`config.mk`:
```
export PLATFORM = asap7
export DESIGN_NAME = clk_switch_ctrl
export DESIGN_NICKNAME = d
export VERILOG_FILES = /design/src/rtl/clk_sw_pkg.sv /design/src/rtl/clk_activity_det.sv /design/src/rtl/clk_switch_ctrl.sv
export SDC_FILE = /design/constraint.sdc
export NUM_CORES = 1
export LEC_CHECK = 0
export BUFFER_PORTS_ARGS = -buffer_cell BUFx2_ASAP7_75t_R
export CAP_MARGIN = 5
export CELL_PAD_IN_SITES_DETAIL_PLACEMENT = 1
export CELL_PAD_IN_SITES_GLOBAL_PLACEMENT = 2
export CORE_MARGIN = 1.5
export CORE_UTILIZATION = 37
export CORNER = BC
export DETAILED_ROUTE_END_ITERATION = 16
export PLACE_DENSITY = 0.84
export SLEW_MARGIN = 20
export SYNTH_ARGS = -nofsm -noshare
export SYNTH_HDL_FRONTEND = slang
export SYNTH_SLANG_ARGS = --single-unit
```
`constraint.sdc`:
```
# times in ps, capacitances in fF
create_clock -name clko -period 155 [get_ports clko]
set_input_delay 38.75 -clock clko [delete_from_list [all_inputs] [get_ports clko]]
set_output_delay 38.75 -clock clko [all_outputs]
set_load 0.5 [all_outputs]
```
`src/rtl/clk_sw_pkg.sv`:
```
// clk_sw_pkg: state encoding and default timing parameters for the clock-switch sequencer
package clk_sw_pkg;
  typedef enum logic [2:0] {
    IDLE   = 3'd0,
    CHECK  = 3'd1,
    SWITCH = 3'd2,
    SETTLE = 3'd3,
    DONE   = 3'd4,
    ERR    = 3'd5
  } state_t;
  localparam int CHECK_WIN_D     = 64;
  localparam int MIN_EDGES_D     = 4;
  localparam int SETTLE_CYCLES_D = 16;
  function automatic int cnt_w(input int a, input int b, input int c);
    int m;
    m = (a > b) ? a : b;
    m = (m > c) ? m : c;
    return $clog2(m) + 1;
  endfunction
endpackage

```
`src/rtl/clk_activity_det.sv`:
```
// clk_activity_det: synchronizes a foreign-domain toggle and counts its edges, saturating at MIN_EDGES
module clk_activity_det #(
  parameter int MIN_EDGES = 4,
  parameter int W = 7
) (
  input  logic         clko,
  input  logic         rst,
  input  logic         tog,
  input  logic         clr,
  output logic [W-1:0] cnt
);
  logic [2:0] s;
  logic tog_edge;
  assign tog_edge = s[1] ^ s[2];
  always_ff @(posedge clko) begin
    if (rst) begin
      s   <= '0;
      cnt <= '0;
    end else begin
      s <= {s[1:0], tog};
      if (clr) cnt <= '0;
      else if (tog_edge && cnt != W'(MIN_EDGES)) cnt <= cnt + 1'b1;
    end
  end
endmodule

```
`src/rtl/clk_switch_ctrl.sv`:
```
// clk_switch_ctrl: sequences the glitchless mux select, moving it only after the target clock
// proves alive, then waits a settle period before reporting done (or err if the target is dead).
module clk_switch_ctrl
  import clk_sw_pkg::*;
#(
  parameter int CHECK_WIN     = CHECK_WIN_D,
  parameter int MIN_EDGES     = MIN_EDGES_D,
  parameter int SETTLE_CYCLES = SETTLE_CYCLES_D
) (
  input  logic clko,
  input  logic rst,
  input  logic req_valid,
  input  logic req_sel,
  output logic req_ready,
  input  logic tog0,
  input  logic tog1,
  output logic sel,
  output logic busy,
  output logic done,
  output logic err
);
  localparam int W = cnt_w(CHECK_WIN, MIN_EDGES, SETTLE_CYCLES);
  state_t state, nxt;
  logic tgt, clr;
  logic [W-1:0] win, stl, ec0, ec1, ecs;
  assign clr       = state == IDLE;
  assign req_ready = state == IDLE;
  assign busy      = state != IDLE;
  assign done      = state == DONE;
  assign err       = state == ERR;
  assign ecs       = tgt ? ec1 : ec0;
  clk_activity_det #(.MIN_EDGES(MIN_EDGES), .W(W)) u_det0 (
    .clko(clko), .rst(rst), .tog(tog0), .clr(clr), .cnt(ec0)
  );
  clk_activity_det #(.MIN_EDGES(MIN_EDGES), .W(W)) u_det1 (
    .clko(clko), .rst(rst), .tog(tog1), .clr(clr), .cnt(ec1)
  );
  // liveness success takes priority over window expiry in the same cycle
  always_comb begin
    nxt = state;
    case (state)
      IDLE:    nxt = !req_valid ? IDLE : (req_sel == sel) ? DONE : CHECK;
      CHECK:   nxt = (ecs == W'(MIN_EDGES)) ? SWITCH : (win == W'(CHECK_WIN - 1)) ? ERR : CHECK;
      SWITCH:  nxt = SETTLE;
      SETTLE:  nxt = (stl == W'(SETTLE_CYCLES - 1)) ? DONE : SETTLE;
      default: nxt = IDLE;
    endcase
  end
  always_ff @(posedge clko) begin
    if (rst) begin
      state <= IDLE;
      sel   <= 1'b0;
      tgt   <= 1'b0;
      win   <= '0;
      stl   <= '0;
    end else begin
      state <= nxt;
      if (req_valid && req_ready) tgt <= req_sel;
      if (state == SWITCH) sel <= tgt;
      win <= (state == CHECK) ? win + 1'b1 : '0;
      stl <= (state == SETTLE) ? stl + 1'b1 : '0;
    end
  end
endmodule

```
==> flow_summary.yaml, run 1 <==
synth:
  synthTopCellsByArea: "DFFHQNx1 47%, AND3x1 8.3%, AND2x2 5.4%, XOR2x2 5.3%, OAI21x1 4.8%"
  synthXorXnorAreaFrac_pct: 7.918
  ys_seq_elements: 39
  yosysTopAreaCellShare_pct: 46.79
  syn_inst: 172
  syn-num-nets: 178
  syn_avg_cell_area_um2: 0.1413
  yosys_warnings: 1
  yosys.area_share.adder_pct: 0
  synth.largest_area_cell: "DFFHQNx1"
  synth-compound-area-share_pct: 9.838
  synthSimpleGateAreaFrac_pct: 31.91
  seq_area_frac_synth_pct: 46.79
  syn_area_um2: 24.31
  synth_comb_area_leader: "simple AND/OR/NAND/NOR gates"
  ys_types: 23
routing:
  wl_m2_um: 182
  m3RoutedLength_um: 239
  highest_layer: "M5"
  vias: 1710
  drtIter0Drc: 28
  finalWirelength_um: 453
  viasPerCell: 5.917
  drc: 0
  wl_per_cell_um: 1.567
  drt_pass1_iterations: 2
  ant_nets: 0
  m4_length_um: 23
place:
  gp_congestion: 0.5436
  portBuffers: 10
  placedCellCount: 268
  dp_hpwl_um: 342
  place_ws_ps: -5.804
power:
  leakage_nw: 22.62
  p_int_uw: 499.1
  pwr-share-clk_pct: 31.4
  power_frac_seq_pct: 58.9
  switching_share_pct: 23.72
  p_sw_uw: 155.2
  power_density_nw_per_um2: 20770
  vdd_drop_max_uv: 5083
  p_comb_share_pct: 9.6
clock_network:
  clockBufferDepth: 2
  cts_hold_buffers: 0
  cts_buffers: 5
  cts_tree: "done"
  clk_pin_slew_ps: 26
  cts.sinks: 39
  clock_latency_ps: 39
  root_buffer: "BUFx2"
  htree_levels: 2
cells_and_area:
  final_layout_size_suffix_gt1_share_pct: 47.62
  fin_cells: 289
  final_nets: 236
  diodes: 0
  regArea_um2: 11.39
  fillCellCount: 425
  syn2layout_area_growth_pct: 29.63
  multiInputGateArea_um2: 12.33
sta:
  min_period_ps: 180.0
  hold_violations: 0
  hold_ws_ps: 9.084
  slew_violations: 0
  rsz0062_at_grt: "yes"
  fin_tns_setup_ps: -90.74
  setup_ws_ps: -25.04
  setup_viol: 5
  tightest_slew_ps: 32.21
  maxSlewHeadroom_pct: 89.93
  period_share_pct: 116.2
  fmax_mhz: 5554
  skew_ps: 2.936
critical_path:
  worstSetupEndpointType: "output pin"
  criticalPathCategory: "flip-flop to output pin"
  critPathMaxFanout: 6
  critPathLaunchType: "flip-flop"
  cp.depth: 3
  cp_slowest_stage_delay_ps: 49
  cp.arrival_ps: 141
  cp_top_family: "flip-flops"
  crit_required_ps: 116
  path_buf_inv: 2
  cp_slowest_cell: "DFFHQNx1"
  reg2reg_depth: 4
  path_cells: "AND3x2, INVx1, BUFx2"
worst_hold_path:
  min_path_type: "primary input to flip-flop"
  whs_path_depth: 2
die:
  rows: 29
  die_w_um: 11.10
  initial_core_util_pct: 38.58
  coreArea_um2: 63.00
  chipHeight_um: 11.10
  ios: 11
  die-area_um2: 123.3
global_route:
  overflow: 0
  track_usage_pct: 4.615
  grt_first_pass_wirelength_um: 740
  grt_pass1_vias: 1686
  grt_max_degree: 12
flow_run:
  max-cap-violations: 0
run_status:
  violations: "negative setup slack"
  status: "finished, violations left"
==> cell usage after synthesis <==
| library cell | instances |
|---|---|
| OR2x2 | 4 |
| OA21x2 | 4 |
| NAND2x1 | 12 |
| AND4x1 | 3 |
| XOR2x2 | 8 |
| OR3x1 | 9 |
| OR5x1 | 3 |
| OA211x2 | 4 |
| OAI21x1 | 10 |
| BUFx3 | 1 |
| XNOR2x2 | 4 |
| NOR3x1 | 2 |
| OAI22x1 | 1 |
| AO21x1 | 1 |
| BUFx2 | 4 |
| AND2x2 | 15 |
| AO32x1 | 1 |
| INVx1 | 11 |
| OR4x1 | 5 |
| NOR2x1 | 6 |
| AND5x1 | 2 |
| DFFHQNx1 | 39 |
| AND3x1 | 23 |
==> stage by stage <==
| step | power, mW | cell area (um2) | utilization, % |
|---|---|---|---|
| after detailed placement | 0.4548 | 29.47 | 46.77 |
| after global placement | 0.4538 | 29.47 | 46.77 |
| after global routing | 0.6727 | 31.51 | 50.01 |
| final | 0.6544 | 31.51 | 50.01 |
| after floorplan | 0.4360 | 24.49 | - |
| after CTS | 0.6526 | 30.81 | 48.90 |
==> cell families after synthesis <==
family                    after synthesis
and+or+nand+nor                        84
DFF                                    39
AOI/OAI and AO/OA                      21
buffers and inverters                  16
xor gates and xnor gates               12
==> final cells by class <==
cell class	count	share of cell area, %
multi-input combinational	117	39.15
sequential	39	36.14
timing repair buffer	56	15.55
tap	58	5.368
clock buffer	8	2.129
inverter	11	1.666
==> power by group through the flow <==
stage	Combinational, mW	Sequential (mW)	Clock (mW)
final	0.0629	0.386	0.206
after global routing	0.0655	0.386	0.221
after CTS	0.0591	0.386	0.208
after detailed placement	0.0539	0.401	0
after global placement	0.0530	0.401	0
after floorplan	0.0337	0.402	0
==> timing repair <==
item	in CTS	in global routing
endpoints found under the setup margin	7	14
gates resized for setup	7	3
cloned	0	0
setup buffers	6	7
endpoints found under the hold margin	0	0
pin swaps	3	6
==> path summary, 6_finish.rpt <==
check,start,end,slack [ps]
hold reg to reg,u_det0.s[0]$_SDFF_PP0_,u_det0.s[1]$_SDFF_PP0_,34
setup reg to reg,stl[2]$_SDFF_PP0_,state[0]$_SDFF_PP0_,-1
setup / recovery,state[1]$_SDFF_PP0_,busy,-25
hold / removal,tog1,u_det1.s[0]$_SDFF_PP0_,9
==> layout by cell type (no fill, tap or decap), drive strengths merged, types with 3 or more instances in the layout <==
cell type | synthesis | final
OR2 | 4 | 4
DFFHQN | 39 | 39
INV | 11 | 11
OR5 | 3 | 3
XOR2 | 8 | 8
NAND2 | 12 | 12
AND3 | 23 | 23
OA21 | 4 | 4
NOR2 | 6 | 6
AND2 | 15 | 15
OAI21 | 10 | 10
OR3 | 9 | 9
OR4 | 5 | 5
BUF | 5 | 64
OA211 | 4 | 4
AND4 | 3 | 3
XNOR2 | 4 | 4
==> worst register-to-register path, delay by kind of cell, from the launching register on <==
family          cells  stage delay, ps
simple gates        2              72
compound gates      2              43
flops               1              42
==> state kept, by name, indices dropped and copies added, names as in the netlist <==
| register | cells |
|---|---|
| stl | 7 |
| u_det0.cnt | 7 |
| u_det1.cnt | 7 |
| win | 7 |
| state | 3 |
| u_det0.s | 3 |
| u_det1.s | 3 |
| sel | 1 |
| tgt | 1 |
==> per-layer routing <==
metal / GRT usage, % / vias to the layer above
M7: 0 / -
M4: 1.600 / 6
M2: 8.770 / 957
M3: 10.38 / 39
M5: 1.417 / 0
M6: 0 / 0
M1: - / 708
Note: power is estimated with default switching activity, not from simulation.
==> run 2, diff against run 1 <==
- CORE_UTILIZATION: 37 -> 41
- PLACE_DENSITY: 0.84 -> 0.88
- clock period: 155 -> 190 ps (I/O delays scaled with it)
==> flow_summary.yaml, run 2 (synthesis results as in run 1) <==
die:
  die_w_um: 10.70
  rows: 28
  initial_core_util_pct: 41.93
  die-area_um2: 114.5
  ios: 11
  coreArea_um2: 57.97
  chipHeight_um: 10.70
routing:
  vias: 1511
  finalWirelength_um: 395
  wl_per_cell_um: 1.555
  drt_pass1_iterations: 2
  ant_nets: 0
  drc: 0
  drtIter0Drc: 21
  viasPerCell: 5.949
critical_path:
  worstSetupEndpointType: "output pin"
  crit_required_ps: 143
  cp.arrival_ps: 139
  crit_top_cell: "BUFx3"
  ff2ff_setup_slack_ps: 20
  reg2reg_depth: 4
  critPathMaxFanout: 3
  path_cells: "BUFx3, INVx3, AND3x1, BUFx3"
  r2r_start: "u_det1.s[1]$_SDFF_PP0_"
  critPathLaunchType: "flip-flop"
  cp_slowest_stage_delay_ps: 42
  criticalPathCategory: "flip-flop to output pin"
  r2r-end: "u_det1.cnt[6]$_SDFFE_PP0P_"
  cp_slowest_cell: "DFFHQNx1"
global_route:
  track_usage_pct: 4.569
  grt_pass1_vias: 1577
  grt_max_degree: 15
  overflow: 0
  grt_first_pass_wirelength_um: 674
cells_and_area:
  final_nets: 203
  syn2layout_area_growth_pct: 18.18
  layout_commonest_cell: "DFFHQNx1"
  final_area_um2: 28.72
  final_layout_size_suffix_gt1_share_pct: 36.87
  diodes: 0
  final_cell_mix: "39 x DFFHQNx1, 22 x AND3x1, 15 x AND2x2, 15 x BUFx3, 13 x BUFx2"
  fin_util_pct: 49.55
  fillCellCount: 379
clock_network:
  cts_buffers: 5
  cts_hold_buffers: 0
  clock_latency_ps: 41
  cts.sinks: 39
  htree_levels: 2
  root_buffer: "BUFx2"
  clockBufferDepth: 2
  clk_pin_slew_ps: 32
  cts_tree: "done"
sta:
  maxSlewHeadroom_pct: 78.66
  period_share_pct: 98.25
  hold_violations: 0
  slew_violations: 0
  fmax_mhz: 5357
  tightest_slew_ps: 68.28
  fin_tns_setup_ps: 0
  min_period_ps: 186.7
  hold_ws_ps: 15.90
  skew_ps: 4.498
  setup_viol: 0
  rsz0062_at_grt: "yes"
run_status:
  status: "complete, no violations"
power:
  power_density_nw_per_um2: 20470
  vdd_drop_max_uv: 4091
  leakage_nw: 18.21
worst_hold_path:
  min_path_type: "primary input to flip-flop"
  whs_path_depth: 2
  holdCritStartpoint: "tog1"
  worst_hold_path.endpoint: "u_det1.s[0]$_SDFF_PP0_"
place:
  portBuffers: 10
  dp_hpwl_um: 297.8
  gp_congestion: 0.5099
  placed_area_um2: 27.25
flow_run:
  max-cap-violations: 0
==> run 2: changes by cell type in the layout (fill, tap and decap cells not counted), sizes merged <==
cell	previous run	this run
INV	11	12
BUF	64	29
CKINVDC	0	1
==> run 2: what timing repair did <==
| action | CTS | global route |
|---|---|---|
| resized for setup | 2 | 5 |
| endpoints found under the setup margin | 2 | 4 |
| hold endpoints to repair | 0 | 0 |
| pin swaps | 0 | 1 |
| setup buffers | 2 | 0 |
==> run 2: area by class of cell <==
type                       count  area [um2]  share of cell area, %
clock inverter                 2      0.3937                  1.371
tap                           56       1.633                  5.685
inverter                      11      0.5395                  1.878
clock buffer                   6      0.8019                  2.792
multi-input combinational    117       12.09                  42.08
sequential                    39       11.37                  39.59
timing repair buffer          23       1.895                  6.599
==> run 2: metrics by stage <==
step                      power, mW  cells  worst slack, ps
after detailed placement     0.3648    244            20.10
after floorplan              0.3555    172            23.81
after global routing         0.6043    254           -1.930
final                        0.5880    254            3.328
after CTS                    0.5917    254           0.1234
after global placement       0.3642    244            22.75
==> run 2: critical path: cells and delay by family (launching register included) <==
family,cells,cell delay (ps)
AND/OR/NAND/NOR,1,17
buffers and inverters,3,38
flip-flops,1,42
==> run 2: per-layer routing <==
metal / global-route usage [%] / routed length, um / vias to the layer above
M1: - / - / 642
M6: 0 / 0 / 0
M4: 1.865 / 19 / 9
M7: 0 / 0 / -
M2: 9.032 / 168 / 823
M5: 1.448 / 7 / 0
M3: 9.739 / 199 / 37
==> run 2: worst max path at each step <==
| stage | startpoint | to | depth (start not counted) |
|---|---|---|---|
| after floorplan | u_det1.cnt[0]$_SDFFE_PP0P_ | u_det1.cnt[6]$_SDFFE_PP0P_ | 5 |
| after global placement | u_det1.s[1]$_SDFF_PP0_ | u_det1.cnt[6]$_SDFFE_PP0P_ | 4 |
| after detailed placement | u_det1.s[1]$_SDFF_PP0_ | u_det1.cnt[6]$_SDFFE_PP0P_ | 4 |
| after CTS | state[2]$_SDFF_PP0_ | busy | 3 |
| after global routing | state[0]$_SDFF_PP0_ | err | 4 |
| final | state[0]$_SDFF_PP0_ | err | 4 |
==> run 2: report_power, final <==
group	switching (mW)	leakage [nW]	internal, mW
registers	0.00261	6.41	0.312
logic	0.0209	11.0	0.0192
clock network	0.118	0.817	0.115
total	0.142	18.2	0.446
==> run 3, diff against run 2 <==
- SYNTH_HIERARCHICAL: default -> 1
- SYNTH_MINIMUM_KEEP_SIZE: default -> 0
==> flow_summary.yaml, run 3 <==
die:
  chipHeight_um: 11.16
  initial_core_util_pct: 43.08
  ios: 11
  rows: 29
  die_w_um: 11.16
  coreArea_um2: 63.42
  die-area_um2: 124.6
critical_path:
  cp_top_family: "flip-flops"
  path_buf_inv: 2
  cp_slowest_stage_delay_ps: 49
  r2r_start: "u_det1/cnt[1]$_SDFFE_PP0P_"
  crit_required_ps: 143
  criticalPathCategory: "flip-flop to output pin"
  critPathLaunchType: "flip-flop"
  cp.arrival_ps: 136
  critPathMaxFanout: 4
  critPathLaunch: "state[0]$_SDFF_PP0_"
  cp_slowest_cell: "DFFHQNx1"
  worstSetupEndpointType: "output pin"
  path_cells: "INVx1, AND3x1, BUFx2"
power:
  p_sw_uw: 128.4
  p_int_uw: 380.7
  leakage_nw: 20.03
  p_comb_share_pct: 10.5
  power_density_nw_per_um2: 16170
  vdd_drop_max_uv: 3039
  power_frac_seq_pct: 62.2
  switching_share_pct: 25.22
  pwr-share-clk_pct: 27.3
synth:
  syn_area_um2: 27.32
  synth_commonest_cells: "39 x DFFHQNx1, 29 x INVx1, 21 x AND3x1"
  synthTopCellsByArea: "DFFHQNx1 42%, AND3x1 6.7%, INVx1 4.6%, OAI21x1 3.8%, AND2x2 3.5%"
  yosysTopAreaCellShare_pct: 41.62
  seq_area_frac_synth_pct: 41.62
  yosys_warnings: 34
  synth.largest_area_cell: "DFFHQNx1"
  synthArstFlopShare_pct: 0
  yosys_most_used_dff: "DFFHQNx1"
  ys_seq_elements: 39
  syn-num-nets: 204
  syn_inst: 198
  yosysMostFrequentCell: "DFFHQNx1"
  syn_avg_cell_area_um2: 0.1380
  ys_types: 31
sta:
  tightest_slew_ps: 48.41
  min_period_ps: 183.4
  fin_tns_setup_ps: 0
  setup_viol: 0
  maxSlewHeadroom_pct: 84.87
  hold_violations: 0
  period_share_pct: 96.50
  rsz0062_at_grt: "no"
  fmax_mhz: 5454
  slew_violations: 0
  skew_ps: 3.297
cells_and_area:
  fin_cells: 286
  layout_commonest_cell: "DFFHQNx1"
  syn2layout_area_growth_pct: 15.21
  diodes: 0
  fin_util_pct: 49.63
  fillCellCount: 435
  final_cell_mix: "39 x DFFHQNx1, 27 x INVx1, 20 x AND3x1"
  final_layout_size_suffix_gt1_share_pct: 37.28
  final_nets: 235
place:
  gp_congestion: 0.5079
  portBuffers: 10
  dp_hpwl_um: 334.5
  placedCellCount: 273
routing:
  ant_nets: 0
  wl_per_cell_um: 1.559
  drtIter0Drc: 33
  viasPerCell: 6.070
  m4_length_um: 19
  vias: 1736
  finalWirelength_um: 446
  drc: 0
  drt_pass1_iterations: 2
  m3RoutedLength_um: 229
  wl_m2_um: 186
clock_network:
  root_buffer: "BUFx2"
  cts.sinks: 39
  clk_pin_slew_ps: 25
  clock_latency_ps: 38
  cts_hold_buffers: 0
  clockBufferDepth: 2
  htree_levels: 2
  cts_tree: "done"
  cts_buffers: 5
worst_hold_path:
  holdCritStartpoint: "tog1"
  min_path_type: "primary input to flip-flop"
global_route:
  overflow: 0
  track_usage_pct: 4.576
  grt_pass1_vias: 1803
  grt_first_pass_wirelength_um: 747
  grt_max_degree: 11
run_status:
  status: "complete, no violations"
flow_run:
  max-cap-violations: 0
[run 3: layer usage]
metal,vias to the layer above,global-route usage [%],share of wire [%]
M5,0,1.567,2.5
M6,0,0,0
M7,-,0,0
M1,737,-,-
M2,951,9.256,42
M3,34,9.588,51
M4,14,1.711,4.3
[run 3: cell families (layout without fill, tap and decap cells)]
logic type / count (synthesis) / in the layout / synth area share [%]
and+or+nand+nor: 83 / 83 / 29.88
DFF: 39 / 39 / 41.62
buffers and inverters: 34 / 64 / 6.510
AOI/OAI and AO/OA: 32 / 32 / 16.12
xor gates and xnor gates: 10 / 10 / 5.870
[run 3: final timing paths]
check | end | slack (ps) | depth (start not counted)
worst max-delay path | err | 7 | 3
worst min-delay path | u_det1/s[0]$_SDFF_PP0_ | 18 | 2
worst max register to register | state[2]$_SDFF_PP0_ | 13 | 6
worst min register to register | u_det0/s[1]$_SDFF_PP0_ | 32 | 1
[run 3: power by group through the flow]
stage / clock, mW / sequential [mW] / combinational, mW
floorplan: 0 / 0.329 / 0.0370
global placement: 0 / 0.329 / 0.0460
detailed placement: 0 / 0.329 / 0.0461
CTS: 0.141 / 0.316 / 0.0488
global route: 0.149 / 0.317 / 0.0561
finish: 0.139 / 0.316 / 0.0537
[run 3: stage by stage]
stage	setup WS [ps]	total power [mW]	instance area, um2	hold slack (ps)
final	6.642	0.5090	31.48	18.38
after global routing	0.3476	0.5221	31.48	15.69
after CTS	0.1715	0.5063	31.11	17.41
after detailed placement	8.839	0.3753	30.30	33.37
after global placement	10.56	0.3750	30.30	32.82
after floorplan	3.422	0.3658	27.34	32.69
[run 3: cell type report]
cell class	instances	area, um2	share of cell area, %
Sequential cell	39	11.37	36.13
Clock buffer	6	0.4374	1.390
Multi-Input combinational cell	125	14.29	45.39
Timing Repair Buffer	29	2.391	7.596
Inverter	29	1.298	4.122
Tap cell	58	1.691	5.373
[run 3: what timing repair did]
item	4_1_cts	5_1_grt
endpoints found under the setup margin	2	1
setup buffers	3	4
resized for setup	2	1
pin swaps	1	1
